### src/rtl/screen_bus_seq.sv
// Z88 screen sequencer: clock-enable divider, one-hot 3-phase cycle, grey/flash timebases and screen/CPU bus arbitration.
// Optional macro LCD_PHASE_SYNC_EN: lcdon only changes on the ph2->ph0 clk_ena so an SBA LSB/MSB pair is never split.
module screen_bus_seq #(
  parameter int CLK_DIV  = 4,
  parameter int T5_TICKS = 16384,
  parameter int FLS_DIV  = 200
) (
  input  logic        clk,
  input  logic        rin,
  input  logic        lcdon_req,
  output logic        lcdon,
  output logic        clk_ena,
  output logic [2:0]  clk_ph,
  output logic [2:0]  clk_ph_adv,
  output logic        t_5ms,
  output logic        t_1s,
  input  logic [21:0] scr_va,
  input  logic [21:0] cpu_a,
  input  logic        cpu_req,
  input  logic        cpu_we,
  output logic        cpu_ack,
  output logic        cpu_wait,
  output logic [21:0] mem_a,
  output logic        mem_we,
  output logic        mem_owner
);

  localparam int DW  = (CLK_DIV  > 1) ? $clog2(CLK_DIV)  : 1;
  localparam int T5W = (T5_TICKS > 1) ? $clog2(T5_TICKS) : 1;
  localparam int FLW = (FLS_DIV  > 1) ? $clog2(FLS_DIV)  : 1;

  localparam logic [DW-1:0]  DIV_LAST = DW'(CLK_DIV - 1);
  localparam logic [DW-1:0]  ADV_AT   = DW'(CLK_DIV / 2 - 1);
  localparam logic [T5W-1:0] T5_LAST  = T5W'(T5_TICKS - 1);
  localparam logic [FLW-1:0] FL_LAST  = FLW'(FLS_DIV - 1);

  logic [DW-1:0]  r_div;
  logic           r_clk_ena;
  logic [2:0]     r_ph;
  logic [2:0]     r_ph_adv;
  logic [T5W-1:0] r_t5_cnt;
  logic [FLW-1:0] r_t1_cnt;
  logic           r_t_5ms;
  logic           r_t_1s;
  logic           r_lcdon;
  logic           r_cpu_ack;

  logic [DW-1:0]  w_div_nxt;
  logic           w_mem_owner;
  logic           w_lcd_upd;

  assign w_div_nxt   = (r_div == DIV_LAST) ? '0 : r_div + DW'(1);
  assign w_mem_owner = ~r_lcdon | r_ph[2];

`ifdef LCD_PHASE_SYNC_EN
  assign w_lcd_upd = r_clk_ena & r_ph[2];
`else
  assign w_lcd_upd = r_clk_ena;
`endif

  // clk_ena is registered from the next count so it is high while r_div == CLK_DIV-1;
  // the advanced phase then turns CLK_DIV/2 clocks ahead of clk_ph.
  always_ff @(posedge clk) begin
    if (rin) begin
      r_div     <= '0;
      r_clk_ena <= 1'b0;
      r_ph      <= 3'b001;
      r_ph_adv  <= 3'b001;
      r_t5_cnt  <= '0;
      r_t1_cnt  <= '0;
      r_t_5ms   <= 1'b0;
      r_t_1s    <= 1'b0;
      r_lcdon   <= 1'b0;
      r_cpu_ack <= 1'b0;
    end else begin
      r_div     <= w_div_nxt;
      r_clk_ena <= (w_div_nxt == DIV_LAST);

      if (r_clk_ena)
        r_ph <= {r_ph[1:0], r_ph[2]};
      if (r_div == ADV_AT)
        r_ph_adv <= {r_ph_adv[1:0], r_ph_adv[2]};

      if (r_clk_ena) begin
        if (r_t5_cnt == T5_LAST) begin
          r_t5_cnt <= '0;
          r_t_5ms  <= ~r_t_5ms;
          if (r_t1_cnt == FL_LAST) begin
            r_t1_cnt <= '0;
            r_t_1s   <= ~r_t_1s;
          end else begin
            r_t1_cnt <= r_t1_cnt + FLW'(1);
          end
        end else begin
          r_t5_cnt <= r_t5_cnt + T5W'(1);
        end
      end

      if (w_lcd_upd)
        r_lcdon <= lcdon_req;

      r_cpu_ack <= r_clk_ena & w_mem_owner & cpu_req;
    end
  end

  assign clk_ena    = r_clk_ena;
  assign clk_ph     = r_ph;
  assign clk_ph_adv = r_ph_adv;
  assign t_5ms      = r_t_5ms;
  assign t_1s       = r_t_1s;
  assign lcdon      = r_lcdon;
  assign cpu_ack    = r_cpu_ack;

  assign mem_owner = w_mem_owner;
  assign mem_a     = w_mem_owner ? cpu_a : scr_va;
  assign mem_we    = w_mem_owner & cpu_req & cpu_we;
  assign cpu_wait  = cpu_req & ~w_mem_owner;

endmodule

### config.mk
export PLATFORM = ihp-sg13g2
export DESIGN_NAME = screen_bus_seq
export DESIGN_NICKNAME = d
export VERILOG_FILES = /design/src/rtl/screen_bus_seq.sv
export SDC_FILE = /design/constraint.sdc
export NUM_CORES = 1
export LEC_CHECK = 0
export ABC_AREA = 1
export BUFFER_PORTS_ARGS = -buffer_cell sg13g2_buf_2
export CORE_ASPECT_RATIO = 0.75
export CORE_UTILIZATION = 53
export CTS_CLUSTER_SIZE = 5
export DETAILED_ROUTE_END_ITERATION = 10
export PLACE_DENSITY = 0.84
export SYNTH_ARGS = -nofsm -noshare
export SYNTH_HDL_FRONTEND = slang
export SYNTH_SLANG_ARGS = --single-unit
### constraint.sdc
create_clock -name clk -period 3.1 [get_ports clk]
set_clock_uncertainty 0.15 [all_clocks]
set_input_delay 0 -clock clk [delete_from_list [all_inputs] [get_ports clk]]
set_output_delay 0 -clock clk [all_outputs]
set_load 0.01 [all_outputs]
==> out/qor.yml, run 1 <==
grt_use_metal3: 0.144
cts_sinks: 35
final_common_cell: "buf_2"
vias: 1672
htree_levels: 3
route.detailed.drc: 0
synth_compound_area_frac: 0.0770
crit_path_top_delay_cell: "nand4_1"
drv_fanout: 0
max_freq_mhz: 664
path_class: "reg2reg"
cts-resized-gates: 0
cts_hold_buf: 3
endpoint_kind: "flip-flop"
dp_cells: 328
min_delay_path_depth: 3
vdd_ir_drop_max_mv: 3.32
reg2reg_depth: 9
die_area_um2: 13200
die_h_um: 104
start_util: 0.571
vias_per_cell: 4.85
io_pins: 85
antenna_found_initial: 0
synth_area_um2: 3350
critPathTopFamily: "simple AND/OR/NAND/NOR gates"
synth_cells: 208
grtUsageTotal: 0.0751
crit_cells: 9
fin_nets: 391
worstPathMaxFanout: 8
rows: 17
ys_warn_count: 1
clk_pin_slew_ps: 40
hold_violations: 0
ant_nets: 0
synth-xor-area-share: 0
hold_path_class: "in2out"
grt.busiest_layer: "Metal2"
wl_um: 7110
p_per_area_nw_per_um2: 204
p_sw_mw: 0.153
muxShareOfSynthArea: 0.119
initialDrtViolationCount: 91
swShare: 0.164
maxCapViolations: 0
antenna_cells: 0
grt_pass1_vias: 1747
grtUsagemetal4: 0
syn_avg_cell_area_um2: 16.1
critPathLaunchType: "flip-flop"
port_buffers: 84
finalCriticalPeriod_ps: 1510
clk_latency_ps: 220
yosysTopAreaCell: "dfrbpq_1"
synth_comb_area_leader: "simple AND/OR/NAND/NOR gates"
dp_hpwl_um: 5880
crit_buf_inv: 0
grt_start_max_net_pins: 9
core_area_um2: 5860
ys_ff_latch: 35
routabilityCongestion: 0.484
min_to: "mem_a[10]"
grt_pass1_wl_um: 10800
path_cells: "nand2_1, nor2_1, nand2_2, nor2_2, nand4_1, nor3_2, nand2_2, nand2_1, nor2b_1"
r2r-end: "r_t1_cnt[7]$_SDFFE_PP0P_"
tritoncts: "built"
synth.distinct_cells: 23
crit_required_ps: 3050
grt_use_metal2: 0.157
wl_per_cell_um: 20.6
p_int_mw: 0.780
min_from: "scr_va[10]"
drt-pass1-iter-count: 4
die_x_um: 127
max_stage_delay_ps: 220
layout-drive-gt1-share: 0.304
tns_ps: 0
root_buffer: "buf_4"
cts_setup_buffers: 0
outcome: "complete, no violations"
setup_viol: 0
clock_power_share: 0.232
p_seq_frac: 0.667
r2r_start: "r_t5_cnt[2]$_SDFFE_PP0P_"
rsz0062_at_grt: "false"
synth_top_area_share: 0.512
fin_cells: 345
synthSimpleGateAreaFrac: 0.218
drv_slew: 0
tightest_slew_ps: 240
p_comb_frac: 0.101
overflow: 0
ys_seq_area_frac: 0.512
hold_slack_ps: 62.9
power.leakage_nw: 106
yosys-top-cells-area: "dfrbpq_1 (51%), mux2_1 (12%), nor2_1 (5.9%)"
relSlewSlack: 0.904
final_cell_mix: "buf_2 (84), inv_1 (36), dfrbpq_1 (35), tiehi (35), nor2_1 (27)"
max-clock-path-buffers: 2
nWellTaps: 0
layout_worst_path_cycle_share: 0.485
final_util: 0.778
areaGrowthSynthToFinish_pct: 36.3
arrival_ps: 1450
rrSetupSlack_ps: 1590
cts_buffers: 9
-- power by group through the flow --
stage | logic (mW) | clock network, mW | registers, mW
finish | 0.0944 | 0.217 | 0.622
global route | 0.103 | 0.240 | 0.622
CTS | 0.0941 | 0.223 | 0.622
detailed placement | 0.0911 | 0 | 0.629
global placement | 0.0897 | 0 | 0.629
floorplan | 0.0423 | 0 | 0.630
-- worst min-delay path, cell delays in order --
cell and delay, ps:
buf_2 50, mux2_1 80, buf_2 80
-- registers in the layout, indices dropped and copies added (netlist names), 2 cells and up --
| name | cells |
|---|---|
| clk_ph | 3 |
| clk_ph_adv | 3 |
| r_div | 2 |
| r_t1_cnt | 8 |
| r_t5_cnt | 14 |
-- worst max-delay path by stage --
stage                             start                         to  slack (ps)
6_report       r_t5_cnt[2]$_SDFFE_PP0P_   r_t1_cnt[7]$_SDFFE_PP0P_        1590
5_1_grt        r_t5_cnt[2]$_SDFFE_PP0P_   r_t1_cnt[7]$_SDFFE_PP0P_        1440
4_1_cts        r_t5_cnt[2]$_SDFFE_PP0P_   r_t1_cnt[7]$_SDFFE_PP0P_        1610
3_5_place_dp   r_t5_cnt[2]$_SDFFE_PP0P_   r_t1_cnt[7]$_SDFFE_PP0P_        1630
3_3_place_gp   r_t5_cnt[2]$_SDFFE_PP0P_   r_t1_cnt[7]$_SDFFE_PP0P_        1690
2_1_floorplan        clk_ena$_SDFF_PP0_  r_t5_cnt[12]$_SDFFE_PP0P_        1710
-- cells by family (layout without fill, tap and decap cells) --
| kind of cell | Yosys count | count (layout) |
|---|---|---|
| other cells | 1 | 35 |
| flops | 35 | 35 |
| compound gates | 28 | 28 |
| simple gates | 84 | 84 |
| mux | 22 | 22 |
| buf+inv | 38 | 141 |
-- stage by stage --
stage	instance area (um2)	power, mW	worst slack [ps]
6_report	4560	0.933	1590
5_1_grt	4560	0.965	1440
4_1_cts	4560	0.939	1610
3_5_place_dp	4350	0.720	1630
3_3_place_gp	4350	0.718	1690
2_1_floorplan	3590	0.672	1710
-- metal layers --
layer   routed length (um)  vias to the layer above
Metal1                   -                      939
Metal2                3140                      723
Metal4                  51                        0
Metal3                3930                       10
Metal5                   0                        -
-- Yosys cell counts (all sizes together) --
cell type	n
dfrbpq	35
inv	32
nor2	30
nand2	23
mux2	22
nor3	18
a21oi	15
o21ai	12
buf	6
nor2b	3
nor4	3
and2	2
nand3	2
nand4	2
a21o	1
and3	1
tiehi	1
-- final cells by class --
| cell class | count | area, um2 |
|---|---|---|
| tie | 35 | 254 |
| clock inverter | 5 | 27.2 |
| clock buffer | 9 | 131 |
| fill | 267 | 1300 |
| inverter | 32 | 180 |
| multi-input combinational | 134 | 1390 |
| sequential | 35 | 1710 |
| timing repair buffer | 95 | 869 |
(Power assumes the default switching activity.)
==> run 2, diff against run 1 <==
--- a/config.mk
+++ b/config.mk
@@ -5,13 +5,13 @@
 export SDC_FILE = /design/constraint.sdc
 export NUM_CORES = 1
 export LEC_CHECK = 0
-export ABC_AREA = 1
+export ABC_AREA = 0
 export BUFFER_PORTS_ARGS = -buffer_cell sg13g2_buf_2
 export CORE_ASPECT_RATIO = 0.75
-export CORE_UTILIZATION = 53
+export CORE_UTILIZATION = 50
 export CTS_CLUSTER_SIZE = 5
 export DETAILED_ROUTE_END_ITERATION = 10
-export PLACE_DENSITY = 0.84
+export PLACE_DENSITY = 0.78
 export SYNTH_ARGS = -nofsm -noshare
 export SYNTH_HDL_FRONTEND = slang
 export SYNTH_SLANG_ARGS = --single-unit
==> constraint.sdc (replaced) <==
create_clock -name clk -period 1.48 [get_ports clk]
set_clock_uncertainty 0.15 [all_clocks]
set_input_delay 0 -clock clk [delete_from_list [all_inputs] [get_ports clk]]
set_output_delay 0 -clock clk [all_outputs]
set_load 0.01 [all_outputs]
==> out/qor.yml, run 2 <==
outcome: "complete, no violations"
ant_nets: 0  # unchanged
ys_ff_latch: 35  # unchanged
largest-register: "r_t5_cnt"
routabilityCongestion: 0.539  # +11%
rsz0062_at_grt: "false"
drt-pass1-iter-count: 4  # unchanged
finalWorstSetupSlack_ps: 134  # -1460 ps
port_buffers: 84  # unchanged
ys_seq_area_frac: 0.480  # -0.0318
maxCapViolations: 0  # unchanged
drv_slew: 0  # unchanged
fin_nets: 389  # -0.51%
crit_required_ps: 1440  # -1610 ps
nWellTaps: 0  # unchanged
final_util: 0.728  # -0.0503
power.leakage_nw: 135  # +28%
endpoint_kind: "flip-flop"
largestRegisters: "r_t5_cnt x14, r_t1_cnt x8"
die_x_um: 133  # +4.6%
synthTopCellsByCount: "dfrbpq_1 (35), mux2_1 (28), nor2_1 (21)"
cts_hold_buf: 3  # unchanged
path_class: "reg2reg"
die_h_um: 108  # +4.2%
clk_latency_ps: 230  # about the same
antenna_found_initial: 0  # unchanged
cts_buffers: 9  # unchanged
dp_hpwl_um: 6320  # +7.5%
critPathLaunchType: "flip-flop"
cts-resized-gates: 0  # unchanged
placed_area_um2: 4600  # +5.5%
grtUsageTotal: 0.0747  # -0.000388
tns_ps: 0  # unchanged
power.total_mw: 1.93  # +110%
areaGrowthSynthToFinish_pct: 34.6
yosysMostFrequentCell: "dfrbpq_1"
start_util: 0.541  # -0.0302
route.detailed.drc: 0  # unchanged
fin_cells: 343  # -0.58%
synth_area_um2: 3570  # +6.6%
grt_pass1_wl_um: 11900  # +9.6%
hold_path_class: "in2out"
cts_sinks: 35  # unchanged
vias_per_cell: 5.13  # +5.8%
root_buffer: "buf_4"
reg2reg_depth: 4  # -5
largest_reg_flops: 14  # unchanged
drv_fanout: 0  # unchanged
tightest_slew_ps: 305  # +64.4 ps
arrival_ps: 1300  # -150 ps
rrSetupSlack_ps: 130  # -1460 ps
hold_slack_ps: 59.6  # -3.36 ps
antenna_cells: 0  # unchanged
worstPathMaxFanout: 6  # -2
synth.distinct_cells: 24  # +4.3%
place_ws_ps: 155  # -1480 ps
max-clock-path-buffers: 2  # unchanged
vias: 1759  # +5.2%
syn_avg_cell_area_um2: 17.4  # +8.2%
core_area_um2: 6600  # +13%
die_area_um2: 14300  # +8.9%
initialDrtViolationCount: 83  # -8.8%
min_delay_path_depth: 3  # unchanged
setup_viol: 0  # unchanged
yosysTopAreaCell: "dfrbpq_1"
htree_levels: 3  # unchanged
wl_per_cell_um: 22.1  # +7.2%
final_cell_mix: "buf_2 (84), dfrbpq_1 (35), tiehi (35), mux2_1 (28), nor2_1 (21)"
finalCriticalPeriod_ps: 1350  # -159 ps
yosys-top-cells-area: "dfrbpq_1 (48%), mux2_1 (14%), nor2_1 (4.3%)"
tritoncts: "built"
synth_top_area_share: 0.480  # -0.0318
final_common_cell: "buf_2"
synth_ff_type: "dfrbpq_1"
max_freq_mhz: 743  # +12%
layout-drive-gt1-share: 0.274  # -0.0303
rows: 18  # +1
overflow: 0  # unchanged
relSlewSlack: 0.879  # -0.0257
grt_start_max_net_pins: 9  # unchanged
cts_setup_buffers: 0  # unchanged
layout_worst_path_cycle_share: 0.910  # +0.424
io_pins: 85  # unchanged
vdd_ir_drop_max_mv: 3.40  # +2.3%
wl_um: 7580  # +6.6%
grt_pass1_vias: 1805  # +3.3%
synth_cells: 205  # -1.4%
dp_cells: 326  # -0.61%
clk_pin_slew_ps: 40  # about the same
hold_violations: 0  # unchanged
p_per_area_nw_per_um2: 401  # +96%
fin_area_um2: 4800  # +5.3%
ys_warn_count: 1  # unchanged
-- run 2: kinds of logic after synthesis --
kind of cell | share of synthesized area
xor gates and xnor gates | 0.0529
buffers and inverters | 0.0330
DFF | 0.480
other | 0.00203
muxes | 0.142
and+or+nand+nor | 0.249
AOI/OAI and AO/OA | 0.0407
-- run 2: worst max-delay path, cell delays in order (launching register included) --
cell and delay, ps:
dfrbpq_1 230, nand4_1 200, or4_2 330, nor3_1 130, mux2_1 190
-- run 2: path summary, 6_finish.rpt --
path,startpoint,end
worst max-delay path,r_t5_cnt[6]$_SDFFE_PP0P_,t_1s$_SDFFE_PP0P_
worst min register to register,r_div[0]$_SDFF_PP0_,r_div[0]$_SDFF_PP0_
worst min-delay path,cpu_we,mem_we
worst max register to register,r_t5_cnt[6]$_SDFFE_PP0P_,t_1s$_SDFFE_PP0P_
-- run 2: layout make-up --
cell class | instances | area (um2)
multi-input combinational | 152 | 1730
tie | 35 | 254
sequential | 35 | 1710
clock inverter | 5 | 27.2
inverter | 5 | 27.2
fill | 324 | 1790
clock buffer | 9 | 131
timing repair buffer | 102 | 920
-- run 2: report_power, final --
group	total, mW	switching (mW)	internal (mW)
clock network	0.453	0.220	0.232
registers	1.30	0.00715	1.29
logic	0.177	0.0779	0.0992
-- run 2: routing by layer --
metal / global-route usage / vias up / routed length [um]
Metal1: - / 981 / -
Metal2: 0.188 / 759 / 4090
Metal3: 0.118 / 19 / 3410
Metal4: 0 / 0 / 83
Metal5: 0 / - / 0
==> run 3, diff against run 2 <==
==> constraint.sdc (replaced) <==
create_clock -name clk -period 1.48 [get_ports clk]
set_clock_uncertainty 0.15 [all_clocks]
set_input_delay 0 -clock clk [delete_from_list [all_inputs] [get_ports clk]]
set_output_delay 0 -clock clk [all_outputs]
set_load 0.005 [all_outputs]
==> out/qor.yml, run 3 (synthesized netlist as in run 2, its figures left out) <==
overflow: 0  # unchanged
critPathLaunch: "r_t5_cnt[0]$_SDFFE_PP0P_"
dp_hpwl_um: 6390  # +1.1%
htree_levels: 3  # unchanged
hold_path_class: "in2out"
tritoncts: "built"
min_from: "cpu_we"
hold_slack_ps: 53.6  # -5.96 ps
outcome: "complete, no violations"
wl_per_cell_um: 23.2  # +5.1%
reg2reg_depth: 4  # unchanged
path_cells: "nand4_1, or4_2, nor2_1, mux2_1"
final_cell_mix: "buf_2 (84), dfrbpq_1 (35), tiehi (35), mux2_1 (28), nor2_1 (21)"
wl_um: 7970  # +5.1%
rows: 18  # unchanged
r2r_start: "r_t5_cnt[0]$_SDFFE_PP0P_"
crit_required_ps: 1430  # about the same
start_util: 0.541  # unchanged
arrival_ps: 1270  # -30 ps
placed_area_um2: 4600  # unchanged
max-clock-path-buffers: 2  # unchanged
final_util: 0.728  # unchanged
core_area_um2: 6600  # unchanged
rrSetupSlack_ps: 160  # +30 ps
drt-pass1-iter-count: 4  # unchanged
die_area_um2: 14300  # unchanged
wl_metal4_um: 113  # +36%
fin_cells: 343  # unchanged
die_h_um: 108  # unchanged
vias_per_cell: 5.36  # +4.6%
tns_ps: 0  # unchanged
largestRegisters: "r_t5_cnt x14, r_t1_cnt x8"
hold_violations: 0  # unchanged
layout_worst_path_cycle_share: 0.889  # -0.0202
max_stage_delay_ps: 330  # about the same
fin_area_um2: 4800  # unchanged
grt_pass1_vias: 1837  # +1.8%
final_common_cell: "buf_2"
power.leakage_nw: 137  # +0.88%
grt_pass1_wl_um: 12500  # +5.0%
fill_cells: 321  # -0.93%
clk_latency_ps: 220  # about the same
initialDrtViolationCount: 93  # +12%
die_x_um: 133  # unchanged
max_freq_mhz: 760  # +2.3%
worstPathMaxFanout: 6  # unchanged
relSlewSlack: 0.881  # +0.00257
finalCriticalPeriod_ps: 1320  # -29.9 ps
largest-register: "r_t5_cnt"
io_pins: 85  # unchanged
maxCapViolations: 0  # unchanged
tightest_slew_ps: 298  # -6.45 ps
path_class: "reg2reg"
root_buffer: "buf_4"
wl_metal2_um: 4470  # +9.3%
antenna_found_initial: 0  # unchanged
crit_path_top_delay_cell: "or4_2"
dp_cells: 326  # unchanged
antenna_cells: 0  # unchanged
vias: 1840  # +4.6%
route.detailed.drc: 0  # unchanged
routabilityCongestion: 0.526  # -2.3%
largest_reg_flops: 14  # unchanged
layout-drive-gt1-share: 0.274  # unchanged
endpoint_kind: "flip-flop"
p_per_area_nw_per_um2: 401  # about the same
nWellTaps: 0  # unchanged
grt_start_max_net_pins: 9  # unchanged
clk_pin_slew_ps: 40  # about the same
cts_buffers: 9  # unchanged
port_buffers: 84  # unchanged
ant_nets: 0  # unchanged
drv_slew: 0  # unchanged
critPathLaunchType: "flip-flop"
crit_end: "r_t1_cnt[3]$_SDFFE_PP0P_"
drv_fanout: 0  # unchanged
setup_viol: 0  # unchanged
grtUsageTotal: 0.0781  # +0.00336
rsz0062_at_grt: "false"
r2r-end: "r_t1_cnt[3]$_SDFFE_PP0P_"
vdd_ir_drop_max_mv: 3.44  # +1.3%
wl_metal3_um: 3390  # -0.73%
areaGrowthSynthToFinish_pct: 34.6  # unchanged
fin_nets: 389  # unchanged
cts_sinks: 35  # unchanged
min_delay_path_depth: 3  # unchanged
==> run 3: cell counts in the layout (fill, tap and decap cells not counted) <==
Identical to the previous run, type by type.
==> run 3: what timing repair did <==
item                                   in CTS  in global routing
setup endpoints to repair                   0                  0
resized for setup                           0                  0
hold buffers                                3                  0
setup buffers                               0                  0
endpoints found under the hold margin      10                  0
==> run 3: metrics by stage <==
stage	total power [mW]	setup slack (ps)
after floorplan	1.38	268
after global placement	1.47	192
after detailed placement	1.47	183
after CTS	1.94	166
after global routing	1.99	29.0
final	1.93	164
==> run 3: final cells by class <==
type	count	area [um2]	area share
Clock buffer	9	131	0.0272
Multi-Input combinational cell	152	1730	0.360
Timing Repair Buffer	102	920	0.192
Sequential cell	35	1710	0.357
Tie cell	35	254	0.0529
Inverter	5	27.2	0.00567
Clock inverter	5	27.2	0.00567
==> run 3: critical path: cells and delay by family, from the launching register on <==
kind / cells / cell delay (ps)
simple gates: 3 / 620
flops: 1 / 240
mux: 1 / 200
==> run 3: power by group <==
| part | internal, mW | switching, mW | total, mW |
|---|---|---|---|
| Clock | 0.233 | 0.228 | 0.461 |
| Sequential | 1.29 | 0.00752 | 1.30 |
| Combinational | 0.0989 | 0.0705 | 0.169 |
==> run 3: how the worst min path moves through the flow <==
stage / slack, ps / end
after global routing: 60 / mem_we
after global placement: -0.5 / r_t1_cnt[1]$_SDFFE_PP0P_
after CTS: 50 / mem_we
final: 50 / mem_we
after detailed placement: 0.5 / r_t1_cnt[1]$_SDFFE_PP0P_
after floorplan: -100 / cpu_wait
==> run 3: routing by layer <==
layer   vias up  track usage  part of all wire
Metal1      980            -                 -
Metal3       28        0.120              0.43
Metal2      832        0.202              0.56
Metal5        -            0                 0
Metal4        0            0             0.014
